This design was run with a modified .lib file in place of the original IHP SG13G2 PDK's. Gate delays, capacitances and power were changed (see the excerpt below), so these are not the results of the original IHP SG13G2. The PDK's .lef, .gds and wire RC files are unchanged.

==> config.mk <==
export PLATFORM = ihp-sg13g2
export DESIGN_NAME = spi_wb_ctrl
export DESIGN_NICKNAME = d
export VERILOG_FILES = /design/src/rtl/spi_wb_ctrl_pkg.sv /design/src/rtl/spi_shift_reg.sv /design/src/rtl/spi_wb_ctrl.sv
export SDC_FILE = /design/constraint.sdc
export NUM_CORES = 1
export LEC_CHECK = 0
export BUFFER_PORTS_ARGS = -buffer_cell sg13g2_buf_2
export CAP_MARGIN = 40
export CORE_ASPECT_RATIO = 0.7
export CORE_MARGIN = 22
export CORE_UTILIZATION = 35
export DETAILED_ROUTE_END_ITERATION = 6
export GPL_TIMING_DRIVEN = 0
export LIB_FILES = /design/modified/sg13g2_stdcell_typ_1p20V_25C.lib
export PLACE_DENSITY = 0.57
export SYNTH_ARGS = -nofsm -noshare
export SYNTH_HDL_FRONTEND = slang
export SYNTH_SLANG_ARGS = --single-unit
==> constraint.sdc <==
create_clock -name clk -period 1.77 [get_ports clk]
set_clock_uncertainty 0.2 [all_clocks]
set_input_delay 0.0885 -clock clk [delete_from_list [all_inputs] [get_ports clk]]
set_output_delay 0.0885 -clock clk [all_outputs]
set_load 0.03 [all_outputs]
==> src/rtl/spi_wb_ctrl_pkg.sv <==
// Shared types and constants for the SPI-to-Wishbone bridge.
package spi_wb_ctrl_pkg;

    localparam int DATA_W        = 8;
    localparam int BIT_CNT_W     = 3;
    localparam int CMD_WRITE_BIT = 7;

    typedef enum logic [2:0] {
        IDLE   = 3'd0,
        CMD    = 3'd1,
        RD_REQ = 3'd2,
        DATA   = 3'd3,
        WR_REQ = 3'd4
    } state_t;

    // The command byte carries a 7-bit register address; the top address bit is always 0.
    function automatic logic [DATA_W-1:0] cmd_addr(input logic [DATA_W-2:0] a);
        return {1'b0, a};
    endfunction

endpackage

==> src/rtl/spi_shift_reg.sv <==
// 8-bit shift register shared by the receive and transmit paths of the SPI slave.
// A parallel load takes priority over a shift in the same cycle.
module spi_shift_reg
    import spi_wb_ctrl_pkg::*;
(
    input  logic              clk,
    input  logic              rst_n,
    input  logic              shift_en,
    input  logic              serial_in,
    input  logic              load,
    input  logic [DATA_W-1:0] load_data,
    output logic [DATA_W-1:0] data,
    output logic              serial_out
);

    // Shift MSB-first, or take a parallel value (read data or a clear).
    always_ff @(posedge clk or negedge rst_n) begin
        if (!rst_n) begin
            data <= '0;
        end else if (load) begin
            data <= load_data;
        end else if (shift_en) begin
            data <= {data[DATA_W-2:0], serial_in};
        end
    end

    assign serial_out = data[DATA_W-1];

endmodule

==> src/rtl/spi_wb_ctrl.sv <==
// SPI mode-0 slave that turns two-byte transactions (command/address, data)
// into single Wishbone reads and writes. All SPI inputs are oversampled in clk.
//
// state  | meaning
// -------+-------------------------------------------------------------
// IDLE   | slave select high; bit counter and shift register held at 0
// CMD    | shifting in the command/address byte
// RD_REQ | Wishbone read strobe asserted, waiting for ack
// DATA   | shifting the data byte (read data out / write data in)
// WR_REQ | Wishbone write strobe asserted, waiting for ack
module spi_wb_ctrl
    import spi_wb_ctrl_pkg::*;
#(
    parameter int SYNC_STAGES = 2
) (
    input  logic              clk,
    input  logic              wb_rst_i,
    input  logic              spi_sck,
    input  logic              spi_ss,
    input  logic              spi_mosi,
    output logic              spi_miso,
    output logic [DATA_W-1:0] wb_addr_o,
    input  logic [DATA_W-1:0] wb_dat_i,
    output logic [DATA_W-1:0] wb_dat_o,
    output logic              wb_stb_o,
    input  logic              wb_ack_i,
    output logic              wb_we_o
);

    logic [SYNC_STAGES-1:0] sck_sync;
    logic [SYNC_STAGES-1:0] ss_sync;
    logic [SYNC_STAGES-1:0] mosi_sync;
    logic                   sck_s;
    logic                   ss_s;
    logic                   mosi_s;
    logic                   sck_prev;
    logic                   sck_rise;

    logic [BIT_CNT_W-1:0]   bit_cnt;
    logic                   byte_done;

    logic [DATA_W-1:0]      sr_q;
    logic [DATA_W-1:0]      rx_byte;
    logic [DATA_W-1:0]      sr_load_data;
    logic                   sr_load;
    logic                   sr_shift;
    logic                   sr_msb;
    logic                   unused_sr_top;

    state_t                 state_q;
    state_t                 state_d;
    logic                   int_cmd;
    logic                   int_cmd_d;
    logic [DATA_W-1:0]      int_addr;
    logic [DATA_W-1:0]      int_addr_d;
    logic                   stb_d;
    logic                   we_d;
    logic [DATA_W-1:0]      addr_d;
    logic [DATA_W-1:0]      dat_d;

    // Input synchronizers; SS resets to the deasserted level so nothing starts out of reset.
    always_ff @(posedge clk or negedge wb_rst_i) begin
        if (!wb_rst_i) begin
            sck_sync  <= '0;
            ss_sync   <= '1;
            mosi_sync <= '0;
            sck_prev  <= 1'b0;
        end else begin
            sck_sync  <= {sck_sync[SYNC_STAGES-2:0], spi_sck};
            ss_sync   <= {ss_sync[SYNC_STAGES-2:0], spi_ss};
            mosi_sync <= {mosi_sync[SYNC_STAGES-2:0], spi_mosi};
            sck_prev  <= sck_s;
        end
    end

    assign sck_s    = sck_sync[SYNC_STAGES-1];
    assign ss_s     = ss_sync[SYNC_STAGES-1];
    assign mosi_s   = mosi_sync[SYNC_STAGES-1];
    assign sck_rise = sck_s & ~sck_prev;

    // Bit counter: cleared whenever the slave is deselected, wraps 7 -> 0 at byte end.
    always_ff @(posedge clk or negedge wb_rst_i) begin
        if (!wb_rst_i) begin
            bit_cnt <= '0;
        end else if (state_q == IDLE || ss_s) begin
            bit_cnt <= '0;
        end else if (sck_rise) begin
            bit_cnt <= bit_cnt + 3'd1;
        end
    end

    assign byte_done = sck_rise && (bit_cnt == '1);

    // The byte as it will stand after this edge's shift, used on the completing edge.
    assign rx_byte  = {sr_q[DATA_W-2:0], mosi_s};
    assign sr_shift = sck_rise && !ss_s && (state_q != IDLE);

    spi_shift_reg u_shift_reg (
        .clk        (clk),
        .rst_n      (wb_rst_i),
        .shift_en   (sr_shift),
        .serial_in  (mosi_s),
        .load       (sr_load),
        .load_data  (sr_load_data),
        .data       (sr_q),
        .serial_out (sr_msb)
    );

    // The top bit reaches the pin through serial_out; the parallel copy is only needed below it.
    assign unused_sr_top = sr_q[DATA_W-1];

    // MISO is gated by the raw select so the line is low as soon as the master lets go.
    assign spi_miso = ~spi_ss & sr_msb;

    // State register.
    always_ff @(posedge clk or negedge wb_rst_i) begin
        if (!wb_rst_i) begin
            state_q <= IDLE;
        end else begin
            state_q <= state_d;
        end
    end

    // Next state, shift-register loads and next values of the registered Wishbone outputs.
    always_comb begin
        state_d      = state_q;
        int_cmd_d    = int_cmd;
        int_addr_d   = int_addr;
        stb_d        = wb_stb_o;
        we_d         = wb_we_o;
        addr_d       = wb_addr_o;
        dat_d        = wb_dat_o;
        sr_load      = 1'b0;
        sr_load_data = '0;

        case (state_q)
            IDLE: begin
                sr_load = 1'b1;
                if (!ss_s) begin
                    state_d = CMD;
                end
            end

            CMD: begin
                if (ss_s) begin
                    state_d = IDLE;
                end else if (byte_done) begin
                    int_cmd_d  = rx_byte[CMD_WRITE_BIT];
                    int_addr_d = cmd_addr(rx_byte[DATA_W-2:0]);
                    if (rx_byte[CMD_WRITE_BIT]) begin
                        state_d = DATA;
                    end else begin
                        state_d = RD_REQ;
                        stb_d   = 1'b1;
                        we_d    = 1'b0;
                        addr_d  = cmd_addr(rx_byte[DATA_W-2:0]);
                    end
                end
            end

            // A strobe already on the bus is always finished, even if SS went away.
            RD_REQ: begin
                if (wb_ack_i) begin
                    stb_d        = 1'b0;
                    sr_load      = 1'b1;
                    sr_load_data = wb_dat_i;
                    state_d      = ss_s ? IDLE : DATA;
                end
            end

            DATA: begin
                if (ss_s) begin
                    state_d = IDLE;
                end else if (byte_done) begin
                    if (int_cmd) begin
                        state_d = WR_REQ;
                        stb_d   = 1'b1;
                        we_d    = 1'b1;
                        addr_d  = int_addr;
                        dat_d   = rx_byte;
                    end else begin
                        state_d = CMD;
                    end
                end
            end

            // Clearing the shift register here keeps MISO low for the next command byte.
            WR_REQ: begin
                if (wb_ack_i) begin
                    stb_d   = 1'b0;
                    sr_load = 1'b1;
                    state_d = ss_s ? IDLE : CMD;
                end
            end

            default: begin
                state_d = IDLE;
            end
        endcase
    end

    // Registered Wishbone outputs and the latched command; address/data/we hold after the cycle.
    always_ff @(posedge clk or negedge wb_rst_i) begin
        if (!wb_rst_i) begin
            wb_stb_o  <= 1'b0;
            wb_we_o   <= 1'b0;
            wb_addr_o <= '0;
            wb_dat_o  <= '0;
            int_cmd   <= 1'b0;
            int_addr  <= '0;
        end else begin
            wb_stb_o  <= stb_d;
            wb_we_o   <= we_d;
            wb_addr_o <= addr_d;
            wb_dat_o  <= dat_d;
            int_cmd   <= int_cmd_d;
            int_addr  <= int_addr_d;
        end
    end

endmodule

==> ihp-sg13g2_excerpts/config.mk <==
# Excerpt of ihp-sg13g2/config.mk
# The design's config.mk overrides what is set with ?=.
export DONT_USE_CELLS += \
sg13g2_lgcp_1 \
sg13g2_sighold \
sg13g2_slgcp_1 \
sg13g2_dfrbp_2
export MIN_ROUTING_LAYER    ?= Metal2
export MAX_ROUTING_LAYER    ?= Metal5
==> ihp-sg13g2_excerpts/tech.lef <==
# Excerpt of ihp-sg13g2/lef/sg13g2_tech.lef
LAYER Metal2
  TYPE ROUTING ;
  DIRECTION VERTICAL ;
  PITCH 0.48 ;
  WIDTH 0.20 ;
END Metal2
LAYER Metal3
  TYPE ROUTING ;
  DIRECTION HORIZONTAL ;
  PITCH 0.42 ;
  WIDTH 0.20 ;
END Metal3
LAYER Metal4
  TYPE ROUTING ;
  DIRECTION VERTICAL ;
  PITCH 0.48 ;
  WIDTH 0.20 ;
END Metal4
LAYER Metal5
  TYPE ROUTING ;
  DIRECTION HORIZONTAL ;
  PITCH 0.42 ;
  WIDTH 0.20 ;
END Metal5
# Excerpt of ihp-sg13g2/lef/sg13g2_stdcell.lef
SITE CoreSite
  CLASS CORE ;
  SIZE 0.48 BY 3.78 ;
END CoreSite
==> ihp-sg13g2_excerpts/setRC.tcl <==
# Excerpt of ihp-sg13g2/setRC.tcl
# kohm/um and pF/um, for estimates until the routed wires are extracted.
set_layer_rc -layer Metal2 -resistance 2.53519E-03 -capacitance 1.69121E-04
set_layer_rc -layer Metal3 -resistance 1.54329E-03 -capacitance 1.82832E-04
set_layer_rc -layer Metal4 -resistance 6.31424E-04 -capacitance 1.66454E-04
set_layer_rc -layer Metal5 -resistance 6.84051E-04 -capacitance 8.57431E-05
set_wire_rc -signal -resistance 2.07259E-03 -capacitance 1.73072E-04
set_wire_rc -clock -resistance 2.48603E-03 -capacitance 1.44812E-04
==> ihp-sg13g2_excerpts/modified/cells.lib <==
/* modified .lib (not the original values) */
/* Excerpt of the modified library that the flow read. Cells: for some kinds of gate, the type with
   the most total area after synthesis of the first run. Some cells of the worst setup path after
   synthesis of the first run are included. Delay tables are given for some arcs of that path, cut
   to the rows and columns near its slews and loads. Of an arc's conditions, only those that set its
   delay on the path are kept. Further tables are examples, with their first few index points only.
   Everything else is left out. */
/* /design/modified/sg13g2_stdcell_typ_1p20V_25C.lib (modified) */
library (sg13g2_stdcell_typ_1p20V_25C) {
  delay_model : table_lookup;
  capacitive_load_unit (1,pf);
  leakage_power_unit : "1pW";
  time_unit : "1ns";
  voltage_unit : "1V";
  input_threshold_pct_fall : 50;
  input_threshold_pct_rise : 50;
  nom_voltage : 1.2;
  output_threshold_pct_fall : 50;
  output_threshold_pct_rise : 50;
  slew_lower_threshold_pct_fall : 20;
  slew_lower_threshold_pct_rise : 20;
  slew_upper_threshold_pct_fall : 80;
  slew_upper_threshold_pct_rise : 80;
  power_lut_template (POWER_7x7ds1) {
    variable_1 : input_transition_time;
    variable_2 : total_output_net_capacitance;
  }
  lu_table_template (TIMING_DELAY_7x7ds1) {
    variable_1 : input_net_transition;
    variable_2 : total_output_net_capacitance;
  }
  power_lut_template (passive_POWER_7x1ds1) {
    variable_1 : input_transition_time;
  }
  cell (sg13g2_a22oi_1) {
    area : 10.8486;
    cell_leakage_power : 108.315;
    pin (Y) {
      direction : "output";
      function : "!((A1*A2)+(B1*B2))";
      timing () {
        related_pin : "A1";
        timing_sense : negative_unate;
        timing_type : combinational;
        cell_rise (TIMING_DELAY_7x7ds1) {
          index_1 ("0.0186, 0.0966, 0.174");
          index_2 ("0.001, 0.0234");
          values ( \
            "0.0383935, 0.13174", \
            "0.0582399, 0.155388", \
            "0.0700419, 0.175071" \
          );
        }
      }
      internal_power () {
        related_pin : "B2";
        rise_power (POWER_7x7ds1) {
          index_1 ("0.0186, 0.0966");
          index_2 ("0.001, 0.0234");
          values ( \
            "0.00419729, 0.00459363", \
            "0.00376776, 0.00422686" \
          );
        }
      }
    }
    pin (A1) {
      direction : "input";
      capacitance : 0.00291739;
    }
    pin (A2) {
      direction : "input";
      capacitance : 0.00290995;
    }
    pin (B1) {
      direction : "input";
      capacitance : 0.0028556;
    }
    pin (B2) {
      direction : "input";
      capacitance : 0.00283447;
    }
  }
  cell (sg13g2_and2_1) {
    area : 9.072;
    cell_leakage_power : 97.7031;
    pin (X) {
      direction : "output";
      function : "(A*B)";
      timing () {
        related_pin : "A";
        timing_sense : positive_unate;
        timing_type : combinational;
        cell_rise (TIMING_DELAY_7x7ds1) {
          index_1 ("0.0186, 0.0966");
          index_2 ("0.001, 0.0234, 0.039");
          values ( \
            "0.0384525, 0.0783476, 0.103695", \
            "0.0571226, 0.0975821, 0.122886" \
          );
        }
      }
    }
    pin (A) {
      direction : "input";
      capacitance : 0.00185607;
    }
    pin (B) {
      direction : "input";
      capacitance : 0.00185137;
    }
  }
  cell (sg13g2_buf_1) {
    area : 7.2576;
    cell_leakage_power : 60.6744;
    pin (X) {
      direction : "output";
      function : "A";
    }
    pin (A) {
      direction : "input";
      capacitance : 0.00174281;
    }
  }
  cell (sg13g2_buf_4) {
    area : 14.5152;
    pin (X) {
      direction : "output";
      function : "A";
      timing () {
        related_pin : "A";
        timing_sense : positive_unate;
        timing_type : combinational;
        cell_fall (TIMING_DELAY_7x7ds1) {
          index_1 ("0.0186, 0.0966, 0.174");
          index_2 ("0.001, 0.0936, 0.156");
          values ( \
            "0.0512046, 0.10385, 0.132888", \
            "0.081873, 0.135345, 0.164512", \
            "0.10211, 0.157293, 0.186434" \
          );
        }
      }
    }
    pin (A) {
      direction : "input";
      capacitance : 0.00285066;
    }
  }
  cell (sg13g2_dfrbpq_1) {
    area : 48.9888;
    cell_leakage_power : 449.254;
    pin (Q) {
      direction : "output";
      function : "IQ";
      timing () {
        related_pin : "CLK";
        timing_sense : non_unate;
        timing_type : rising_edge;
        cell_rise (TIMING_DELAY_7x7ds1) {
          index_1 ("0.0186, 0.0966, 0.174");
          index_2 ("0.001, 0.0234");
          values ( \
            "0.171943, 0.243712", \
            "0.213271, 0.285672", \
            "0.241507, 0.313775" \
          );
        }
      }
    }
    pin (CLK) {
      direction : "input";
      capacitance : 0.00235423;
      internal_power () {
        rise_power (passive_POWER_7x1ds1) {
          index_1 ("0.0186, 0.0966, 0.174");
          values ( \
            "0.00983165, 0.00948784, 0.00951134" \
          );
        }
      }
    }
    pin (D) {
      direction : "input";
      capacitance : 0.00120668;
    }
    pin (RESET_B) {
      direction : "input";
      capacitance : 0.00432366;
    }
    ff (IQ,IQN) {
      clear : "RESET_B'";
      clocked_on : "CLK";
      next_state : "D";
    }
  }
  cell (sg13g2_inv_1) {
    area : 5.4432;
    cell_leakage_power : 40.9521;
    pin (Y) {
      direction : "output";
      function : "!(A)";
      timing () {
        related_pin : "A";
        timing_sense : negative_unate;
        timing_type : combinational;
        cell_rise (TIMING_DELAY_7x7ds1) {
          index_1 ("0.0186, 0.0966, 0.174");
          index_2 ("0.001, 0.0234, 0.039");
          values ( \
            "0.0168631, 0.0696155, 0.105072", \
            "0.0326634, 0.104451, 0.14132", \
            "0.0405566, 0.132045, 0.173214" \
          );
        }
      }
    }
    pin (A) {
      direction : "input";
      capacitance : 0.00200722;
    }
  }
  cell (sg13g2_mux2_1) {
    area : 18.144;
    cell_leakage_power : 219.242;
    pin (X) {
      direction : "output";
      function : "(!S*A0)+(S*A1)";
      timing () {
        related_pin : "S";
        timing_sense : negative_unate;
        timing_type : combinational;
        when : "(A0 * !A1)";
        cell_rise (TIMING_DELAY_7x7ds1) {
          index_1 ("0.0186, 0.0966");
          index_2 ("0.001, 0.0234");
          values ( \
            "0.091294, 0.145995", \
            "0.117602, 0.172385" \
          );
        }
      }
      internal_power () {
        related_pin : "S";
        rise_power (POWER_7x7ds1) {
          index_1 ("0.0186, 0.0966");
          index_2 ("0.001, 0.0234, 0.039");
          values ( \
            "0.0132521, 0.0138078, 0.0138479", \
            "0.0131187, 0.0136462, 0.0137315" \
          );
        }
      }
    }
    pin (A0) {
      direction : "input";
      capacitance : 0.00258591;
    }
    pin (A1) {
      direction : "input";
      capacitance : 0.00268269;
    }
    pin (S) {
      direction : "input";
      capacitance : 0.00469679;
    }
  }
  cell (sg13g2_nand2b_1) {
    area : 9.072;
    cell_leakage_power : 109.325;
    pin (Y) {
      direction : "output";
      function : "!(!A_N*B)";
    }
    pin (A_N) {
      direction : "input";
      capacitance : 0.00224218;
    }
    pin (B) {
      direction : "input";
      capacitance : 0.00302537;
    }
  }
  cell (sg13g2_nand4_1) {
    area : 10.8864;
    pin (Y) {
      direction : "output";
      function : "!(A*B*C*D)";
      timing () {
        related_pin : "C";
        timing_sense : negative_unate;
        timing_type : combinational;
        cell_fall (TIMING_DELAY_7x7ds1) {
          index_1 ("0.0186, 0.0966, 0.174");
          index_2 ("0.001, 0.0234");
          values ( \
            "0.0783978, 0.254543", \
            "0.103792, 0.284231", \
            "0.121535, 0.310038" \
          );
        }
      }
    }
    pin (A) {
      direction : "input";
      capacitance : 0.00287103;
    }
    pin (B) {
      direction : "input";
      capacitance : 0.00301034;
    }
    pin (C) {
      direction : "input";
      capacitance : 0.00302907;
    }
    pin (D) {
      direction : "input";
      capacitance : 0.00299934;
    }
  }
  cell (sg13g2_nor2_1) {
    area : 7.2576;
    cell_leakage_power : 63.8511;
    pin (Y) {
      direction : "output";
      function : "!(A+B)";
    }
    pin (A) {
      direction : "input";
      capacitance : 0.00294946;
    }
    pin (B) {
      direction : "input";
      capacitance : 0.00283149;
    }
  }
  cell (sg13g2_nor2b_2) {
    area : 12.7008;
    pin (Y) {
      direction : "output";
      function : "!(A+!B_N)";
      timing () {
        related_pin : "B_N";
        timing_sense : positive_unate;
        timing_type : combinational;
        cell_rise (TIMING_DELAY_7x7ds1) {
          index_1 ("0.0186, 0.0966, 0.174");
          index_2 ("0.001, 0.0468");
          values ( \
            "0.0526334, 0.143368", \
            "0.0781113, 0.168925", \
            "0.0950261, 0.186371" \
          );
        }
      }
    }
    pin (A) {
      direction : "input";
      capacitance : 0.0055015;
    }
    pin (B_N) {
      direction : "input";
      capacitance : 0.00260006;
    }
  }
  cell (sg13g2_o21ai_1) {
    area : 9.072;
    cell_leakage_power : 100.046;
    pin (Y) {
      direction : "output";
      function : "!((A1+A2)*B1)";
      timing () {
        related_pin : "A1";
        timing_sense : negative_unate;
        timing_type : combinational;
        cell_rise (TIMING_DELAY_7x7ds1) {
          index_1 ("0.0186, 0.0966, 0.174");
          index_2 ("0.001, 0.0234");
          values ( \
            "0.0574837, 0.192319", \
            "0.0819995, 0.220188", \
            "0.0979402, 0.244038" \
          );
        }
      }
    }
    pin (A1) {
      direction : "input";
      capacitance : 0.00256238;
    }
    pin (A2) {
      direction : "input";
      capacitance : 0.00253886;
    }
    pin (B1) {
      direction : "input";
      capacitance : 0.00243932;
    }
  }
  cell (sg13g2_or4_1) {
    area : 14.5152;
    cell_leakage_power : 79.4298;
    pin (X) {
      direction : "output";
      function : "(A+B+C+D)";
      timing () {
        related_pin : "B";
        timing_sense : positive_unate;
        timing_type : combinational;
        cell_fall (TIMING_DELAY_7x7ds1) {
          index_1 ("0.0186, 0.0966, 0.174");
          index_2 ("0.001, 0.0234");
          values ( \
            "0.177698, 0.262893", \
            "0.203694, 0.289042", \
            "0.223104, 0.30905" \
          );
        }
      }
    }
    pin (A) {
      direction : "input";
      capacitance : 0.0020444;
    }
    pin (B) {
      direction : "input";
      capacitance : 0.00197275;
    }
    pin (C) {
      direction : "input";
      capacitance : 0.00194687;
    }
    pin (D) {
      direction : "input";
      capacitance : 0.00188201;
    }
  }
  cell (sg13g2_tielo) {
    area : 7.2576;
    cell_leakage_power : 38.7582;
    pin (L_LO) {
      direction : "output";
      function : "0";
    }
  }
  cell (sg13g2_xnor2_1) {
    area : 14.5152;
    cell_leakage_power : 138.285;
    pin (Y) {
      direction : "output";
      function : "!(A^B)";
      timing () {
        related_pin : "A";
        timing_sense : non_unate;
        timing_type : combinational;
        cell_rise (TIMING_DELAY_7x7ds1) {
          index_1 ("0.0186, 0.0966");
          index_2 ("0.001, 0.0234, 0.039");
          values ( \
            "0.0402531, 0.137947, 0.204497", \
            "0.060634, 0.161751, 0.22857" \
          );
        }
      }
    }
    pin (A) {
      direction : "input";
      capacitance : 0.00528448;
    }
    pin (B) {
      direction : "input";
      capacitance : 0.00478301;
    }
  }
}
(results with the modified .lib)
; Cells and area after synthesis of the first run, for the excerpt's cell types
[synth_cells_by_type]
columns = cell_type, n, total_area_um2
row1 = dfrbpq_1, 46, 2253.5
row2 = mux2_1, 33, 598.8
row3 = a22oi_1, 12, 130.2
row4 = o21ai_1, 13, 117.9
row5 = nand2b_1, 11, 99.8
row6 = inv_1, 14, 76.2
row7 = buf_1, 10, 72.6
row8 = nor2_1, 7, 50.8
row9 = or4_1, 2, 29.0
row10 = xnor2_1, 2, 29.0
row11 = nand4_1, 2, 21.8
row12 = buf_4, 1, 14.5
row13 = nor2b_2, 1, 12.7
row14 = and2_1, 1, 9.1
row15 = tielo, 1, 7.3
row16 = types not in the excerpt (11), 31, 286.7
row17 = all cells, 187, 3809.8

; Worst setup path after synthesis of the first run, arc by arc
; OpenSTA, ideal clock, no wires.
[synth_launch]
path_type = register -> register
launch_clk_at_ns = 0.0000
[synth_arcs]
columns = cell_type, pins, edges, input_slew_ns, output_load_pF, arc_delay_ns
row1 = dfrbpq_1, CLK to Q, rise to rise, 0.0000, 0.0069, 0.1810
row2 = nor2b_2, B_N to Y, rise to rise, 0.0439, 0.0202, 0.0990
row3 = nand4_1, C to Y, rise to fall, 0.0684, 0.0113, 0.1770
row4 = or4_1, B to X, fall to fall, 0.1613, 0.0027, 0.2265
row5 = buf_4, A to X, fall to fall, 0.0412, 0.0396, 0.0822
row6 = mux2_1, S to X, fall to rise, 0.0369, 0.0012, 0.0980
[synth_capture]
arrival_ns = 0.8636
required_time_ns = 1.4410
slack_ns = 0.5774

(results with the modified .lib)
==> results.json, run 1 <==
{
  "status": "finished, final reports clean",
  "path_cells": "nor2b_2 > nand4_1 > or4_1 > buf_4 > buf_1 > mux2_1",
  "fillCellCount": 606,
  "row_count": 22,
  "core-area_sq_mm": 0.0103,
  "slowest_stage": "nand4_1",
  "die_h_microns": 131,
  "wl_per_cell_microns": 26.2,
  "critPathLaunchType": "register",
  "num_tap_cells": 0,
  "htreeDepth": 3,
  "rsz0062_at_grt": "no",
  "register_area_sq_mm": 0.00225,
  "diodes": 0,
  "setup_tns_ns": 0,
  "synth-main-ff-cell": "dfrbpq_1",
  "hold_violations": 0,
  "combPwrFrac_pct": 16.9,
  "grt_max_degree": 9,
  "grt_overflow_total": 0,
  "drc": 0,
  "synth_area_sq_mm": 0.00381,
  "netlist_instances": 187,
  "synth-seq-cells": 46,
  "ys_seq_area_share_pct": 59.1,
  "place_area_sq_mm": 0.00419,
  "dp_slack_ns": 0.260,
  "netlist_top_cells_area": "dfrbpq_1 (59%), mux2_1 (16%), a22oi_1 (3.4%), o21ai_1 (3.1%), nand2b_1 (2.6%)",
  "yosys.area.top_type": "dfrbpq_1",
  "grt_usage_pct": 4.33,
  "p_total_mw": 2.30,
  "gp_congestion": 0.509,
  "multiInputGateArea_sq_mm": 0.00138,
  "path_max_fanout": 8,
  "maxSlewViolCount": 0,
  "drv_cap": 0,
  "cts_resized": 0,
  "max_stage_delay_ns": 0.26,
  "ys_warn_count": 1,
  "fmax_ghz": 0.662,
  "die_w_microns": 169,
  "nets": 269,
  "power_leakage_nw": 265,
  "crit_type": "reg -> reg",
  "final_common_cell": "dfrbpq_1",
  "mostFrequentLayoutCells": "dfrbpq_1 (46), mux2_1 (33), buf_2 (32)",
  "cts_tree": "done",
  "synth_fp_nets": 201,
  "worst_setup_path_end_kind": "register",
  "relSlewSlack_pct": 84.9,
  "fanout_violations": 0,
  "cp.required_ns": 1.62,
  "final_area_sq_mm": 0.00456,
  "pwr-share-seq_pct": 62.7,
  "period_needed_ns": 1.51,
  "finalSetupViolCount": 0,
  "via_count": 1489,
  "cts-root-buf": "buf_4",
  "cts_buffers": 9,
  "power_switching_mw": 0.440,
  "hold_ws_ns": 0.0103,
  "fin_ws_ns": 0.260,
  "clkTransAtPathRegs_ns": 0.04,
  "synth_cell_types": 26,
  "clockBufferDepth": 2,
  "grt_pass1_vias": 1645,
  "cp_num_buf_inv": 2,
  "initial_utilization_pct": 36.9,
  "cts.sinks": 46,
  "finalCritPeriodShare_pct": 85.3,
  "worst_pin_slew_ns": 0.378,
  "hold_path.class": "reg -> reg",
  "synth_top_area_share_pct": 59.1,
  "swShare_pct": 19.1,
  "io_buffers": 31,
  "ant_nets": 0,
  "cp_top_family": "simple AND/OR/NAND/NOR gates",
  "dr.pass1.iters": 4,
  "ir_worst_vdd_v": 0.00480,
  "crit_arrival_ns": 1.36,
  "area_growth_pct": 19.6,
  "grt_antenna_before_repair": 0,
  "pwr-share-clk_pct": 20.4,
  "wl_microns": 6690,
  "vias_per_cell": 5.84,
  "powerDensity_mw_per_mm2": 505,
  "p_int_mw": 1.86,
  "die_area_sq_mm": 0.0222,
  "clk_latency_ns": 0.18,
  "drive_gt1_share_pct": 17.6,
  "syn_avg_cell_area_sq_um": 20.4,
  "dpl.hpwl_microns": 4920,
  "grt_pass1_wl_microns": 10500,
  "io-pin-count": 33,
  "drt_iter0_markers": 69
}
[timing repair]
| action | CTS | global route |
|---|---|---|
| setup buffers | 0 | 0 |
| hold endpoints to repair | 14 | 0 |
| hold buffers | 13 | 0 |
[layer usage]
layer / up-vias / global-route usage [%] / wire [microns]
Metal5: - / 0 / 0
Metal2: 671 / 8.98 / 2970
Metal3: 8 / 8.34 / 3670
Metal1: 810 / - / -
Metal4: 0 / 0 / 40
[state kept, by name (all words and copies together) (netlist names), 3 cells and up]
| register | count |
|---|---|
| bit_cnt | 3 |
| wb_dat_o | 8 |
| wb_addr_o | 7 |
| u_shift_reg.data | 8 |
| state_q | 3 |
| int_addr | 7 |
[final cells by class]
class / count / area share [%]
sequential: 46 / 49.4
multi-input combinational: 114 / 30.2
clock buffer: 11 / 3.50
inverter: 14 / 1.67
buffer: 12 / 2.11
timing repair buffer: 57 / 12.9
tie: 1 / 0.159
[per-stage QoR]
stage               util [%]  cells
floorplan                  -    187
global placement        39.6    218
detailed placement      40.5    231
CTS                     44.1    255
global route            44.1    255
finish                  44.1    255
[cell usage after synthesis, types with 3 or more instances]
| master | number |
|---|---|
| a22oi_1 | 12 |
| inv_1 | 14 |
| nor2_1 | 7 |
| buf_1 | 10 |
| nand2b_1 | 11 |
| o21ai_1 | 13 |
| dfrbpq_1 | 46 |
| nand2_1 | 13 |
| nor2b_1 | 3 |
| mux2_1 | 33 |
[cells by family (layout without fill, tap and decap cells)]
kind of cell	count (synthesis)	after routing	synth area share (%)
compound gates	28	28	7.32
xor+xnor	4	4	1.52
buf+inv	26	94	4.52
flops	46	46	59.1
mux	33	33	15.7
other cells	1	1	0.190
simple gates	49	49	11.6
[worst paths after layout]
path                                  startpoint                              end  slack (ns)  depth (start not counted)
setup / recovery           sck_sync[1]$_DFF_PN0_         wb_addr_o[5]$_DFFE_PN0P_        0.26                          6
hold / removal              ss_sync[0]$_DFF_PN1_             ss_sync[1]$_DFF_PN1_        0.01                          0
setup reg to reg           sck_sync[1]$_DFF_PN0_         wb_addr_o[5]$_DFFE_PN0P_        0.26                          6
hold reg to reg             ss_sync[0]$_DFF_PN1_             ss_sync[1]$_DFF_PN1_        0.01                          0
max in group asynchronous               wb_rst_i          wb_dat_o[2]$_DFFE_PN0P_        0.79                          4
min in group asynchronous               wb_rst_i  u_shift_reg.data[6]$_DFFE_PN0P_        0.18                          2
[power by group through the flow]
stage	sequential, mW	combinational [mW]	clock [mW]
after floorplan	1.43	0.276	0
after CTS	1.45	0.389	0.487
after detailed placement	1.46	0.367	0
final	1.44	0.389	0.469
after global placement	1.46	0.355	0
after global routing	1.46	0.431	0.523
(Power assumes the default switching activity.)
==> inputs of run 2 (changes only) <==
--- a/config.mk
+++ b/config.mk
@@ -5,15 +5,16 @@
 export SDC_FILE = /design/constraint.sdc
 export NUM_CORES = 1
 export LEC_CHECK = 0
+export ABC_AREA = 1
 export BUFFER_PORTS_ARGS = -buffer_cell sg13g2_buf_2
 export CAP_MARGIN = 40
 export CORE_ASPECT_RATIO = 0.7
 export CORE_MARGIN = 22
-export CORE_UTILIZATION = 35
+export CORE_UTILIZATION = 55
 export DETAILED_ROUTE_END_ITERATION = 6
 export GPL_TIMING_DRIVEN = 0
 export LIB_FILES = /design/modified/sg13g2_stdcell_typ_1p20V_25C.lib
-export PLACE_DENSITY = 0.57
+export PLACE_DENSITY = 0.82
 export SYNTH_ARGS = -nofsm -noshare
 export SYNTH_HDL_FRONTEND = slang
 export SYNTH_SLANG_ARGS = --single-unit
(results with the modified .lib)
==> run 2 against run 1 <==
Sequential cell count unchanged; register-to-register slack worse by 0.04 ns; non-clock buffer count up 2; wire length up 14%; fmax down 2.7%; final cell count up 33%; clock power down 2%; die area down 22%; critical endpoint is now int_addr[2]$_DFFE_PN0P_; highest routed layer is now Metal5.
==> results.json, run 2 <==
{
  "grt_antenna_before_repair": 0,
  "nets": 352,
  "clk_latency_ns": 0.17,
  "drive_gt1_share_pct": 19.5,
  "cts_buffers": 9,
  "cp.required_ns": 1.61,
  "ir_worst_vdd_v": 0.00545,
  "diodes": 0,
  "cts.sinks": 46,
  "dp_slack_ns": 0.240,
  "dr.pass1.iters": 4,
  "synth-main-ff-cell": "dfrbpq_1",
  "status": "finished, final reports clean",
  "grt_usage_pct": 6.34,
  "p_total_mw": 2.82,
  "synth_cell_types": 24,
  "finalCritPeriodShare_pct": 87.7,
  "r2r_end": "int_addr[2]$_DFFE_PN0P_",
  "area_growth_pct": 18.8,
  "cts_post_setup_buffers_inserted": 0,
  "r2r_start": "ss_sync[1]$_DFF_PN1_",
  "via_count": 1872,
  "core-area_sq_mm": 0.00702,
  "ctsHoldBuffers": 13,
  "fanout_violations": 0,
  "grt_max_degree": 9,
  "rrSetupSlack_ns": 0.22,
  "synth_fp_nets": 280,
  "synthTopCellsByCount": "nor2_1 (70), dfrbpq_1 (46), inv_1 (45)",
  "ant_nets": 0,
  "crit_type": "reg -> reg",
  "finalSetupViolCount": 0,
  "final_common_cell": "nor2_1",
  "reg_top3": "u_shift_reg.data (8), wb_dat_o (8)",
  "powerDensity_mw_per_mm2": 574,
  "grt_pass1_vias": 1997,
  "hp-start": "ss_sync[0]$_DFF_PN1_",
  "relSlewSlack_pct": 89.9,
  "rsz0062_at_grt": "no",
  "grt_pass1_wl_microns": 12300,
  "routed.top_layer": "Metal5",
  "drc": 0,
  "hold_violations": 0,
  "cts_tree": "done",
  "netlist_top_cells_area": "dfrbpq_1 (55%), nor2_1 (12%), inv_1 (5.9%), a21oi_1 (5.1%), a21oi_2 (2.8%)",
  "wl_metal2_microns": 4190,
  "yosys.area.top_type": "dfrbpq_1",
  "register_area_sq_mm": 0.00225,
  "dpl.hpwl_microns": 5780,
  "die_area_sq_mm": 0.0172,
  "worst_setup_path_end_kind": "register",
  "synth_area_sq_mm": 0.00413,
  "num_tap_cells": 0,
  "cts_resized": 0,
  "multiInputGateArea_sq_mm": 0.00143,
  "synth-seq-cells": 46,
  "synth.most_common_cell": "nor2_1",
  "row_count": 18,
  "gp_congestion": 0.504,
  "clockBufferDepth": 2,
  "syn_avg_cell_area_sq_um": 15.5,
  "ys_seq_area_share_pct": 54.6,
  "hold_path.class": "reg -> reg",
  "mostFrequentLayoutCells": "nor2_1 (70), dfrbpq_1 (46), inv_1 (45)",
  "clkTransAtPathRegs_ns": 0.03,
  "drv_cap": 0,
  "wl_microns": 7630,
  "vias_per_cell": 5.54,
  "netlist_instances": 266,
  "worst_r2r_path_depth": 11,
  "path_max_fanout": 8,
  "grt_overflow_total": 0,
  "period_needed_ns": 1.55,
  "holdPathEnd": "ss_sync[1]$_DFF_PN1_",
  "io_buffers": 31,
  "fmax_ghz": 0.644,
  "maxSlewViolCount": 0,
  "initial_utilization_pct": 58.8,
  "crit_arrival_ns": 1.39,
  "ys_warn_count": 1,
  "critPathLaunchType": "register",
  "hold_depth": 0,
  "die_h_microns": 116,
  "drt_iter0_markers": 98,
  "setup_tns_ns": 0,
  "wl_metal3_microns": 3290,
  "htreeDepth": 3,
  "power_leakage_nw": 112,
  "wl_metal4_microns": 134,
  "fin_ws_ns": 0.218,
  "die_w_microns": 148,
  "fillCellCount": 341,
  "worst_pin_slew_ns": 0.253,
  "io-pin-count": 33,
  "cts-root-buf": "buf_4",
  "synth_top_area_share_pct": 54.6,
  "wl_per_cell_microns": 22.6
}
-- run 2: area by class of cell --
type	count	share of cell area, %
tie cells	1	0.148
flip-flops and latches	46	45.9
repair buffers	61	12.6
plain buffers	10	3.44
multi-input cells	162	29.1
clock buffers	11	3.26
inverters	47	5.51
-- run 2: kinds of logic after synthesis --
group	count (synthesis)	synth area share (%)
AND/OR/NAND/NOR	124	24.9
flip-flops	46	54.6
buffers and inverters	57	10.6
other	1	0.176
AO/OA/AOI/OAI	38	9.71
-- run 2: stage by stage --
| stage | hold slack, ns | cells | utilization [%] | cell area [sq um] |
|---|---|---|---|---|
| finish | 0.0160 | 338 | 69.8 | 4900 |
| global route | 0.0207 | 338 | 69.8 | 4900 |
| CTS | 0.0169 | 338 | 69.8 | 4900 |
| detailed placement | -0.0268 | 314 | 64.5 | 4530 |
| global placement | -0.0279 | 297 | 62.8 | 4410 |
| floorplan | -0.0760 | 266 | - | 4130 |
-- run 2: worst max-delay path, stage by stage, from the launching register on --
cell      delay [ns]
dfrbpq_1        0.21
inv_2           0.06
nor3_2          0.07
buf_1           0.16
nand2_1         0.10
buf_4           0.08
buf_1           0.12
nor2_2          0.12
buf_8           0.09
buf_1           0.13
nor2_1          0.05
a21oi_1         0.04
-- run 2: worst max-delay path by stage --
stage | startpoint | end | depth (start not counted)
finish | ss_sync[1]$_DFF_PN1_ | int_addr[2]$_DFFE_PN0P_ | 11
global route | ss_sync[1]$_DFF_PN1_ | int_addr[2]$_DFFE_PN0P_ | 11
CTS | ss_sync[1]$_DFF_PN1_ | int_addr[2]$_DFFE_PN0P_ | 11
detailed placement | state_q[0]$_DFFE_PN0P_ | wb_dat_o[3]$_DFFE_PN0P_ | 11
global placement | state_q[0]$_DFFE_PN0P_ | wb_dat_o[3]$_DFFE_PN0P_ | 9
floorplan | state_q[0]$_DFFE_PN0P_ | wb_dat_o[2]$_DFFE_PN0P_ | 9
-- run 2: power breakdown --
part           switching [mW]  internal (mW)
Combinational           0.462          0.399
Clock                   0.198          0.264
Sequential             0.0685           1.42
-- run 2: layer usage --
layer / track usage, % / vias to the layer above
Metal1: - / 1013
Metal2: 15.5 / 828
Metal3: 10.4 / 29
Metal4: 0.106 / 2
Metal5: 0 / -
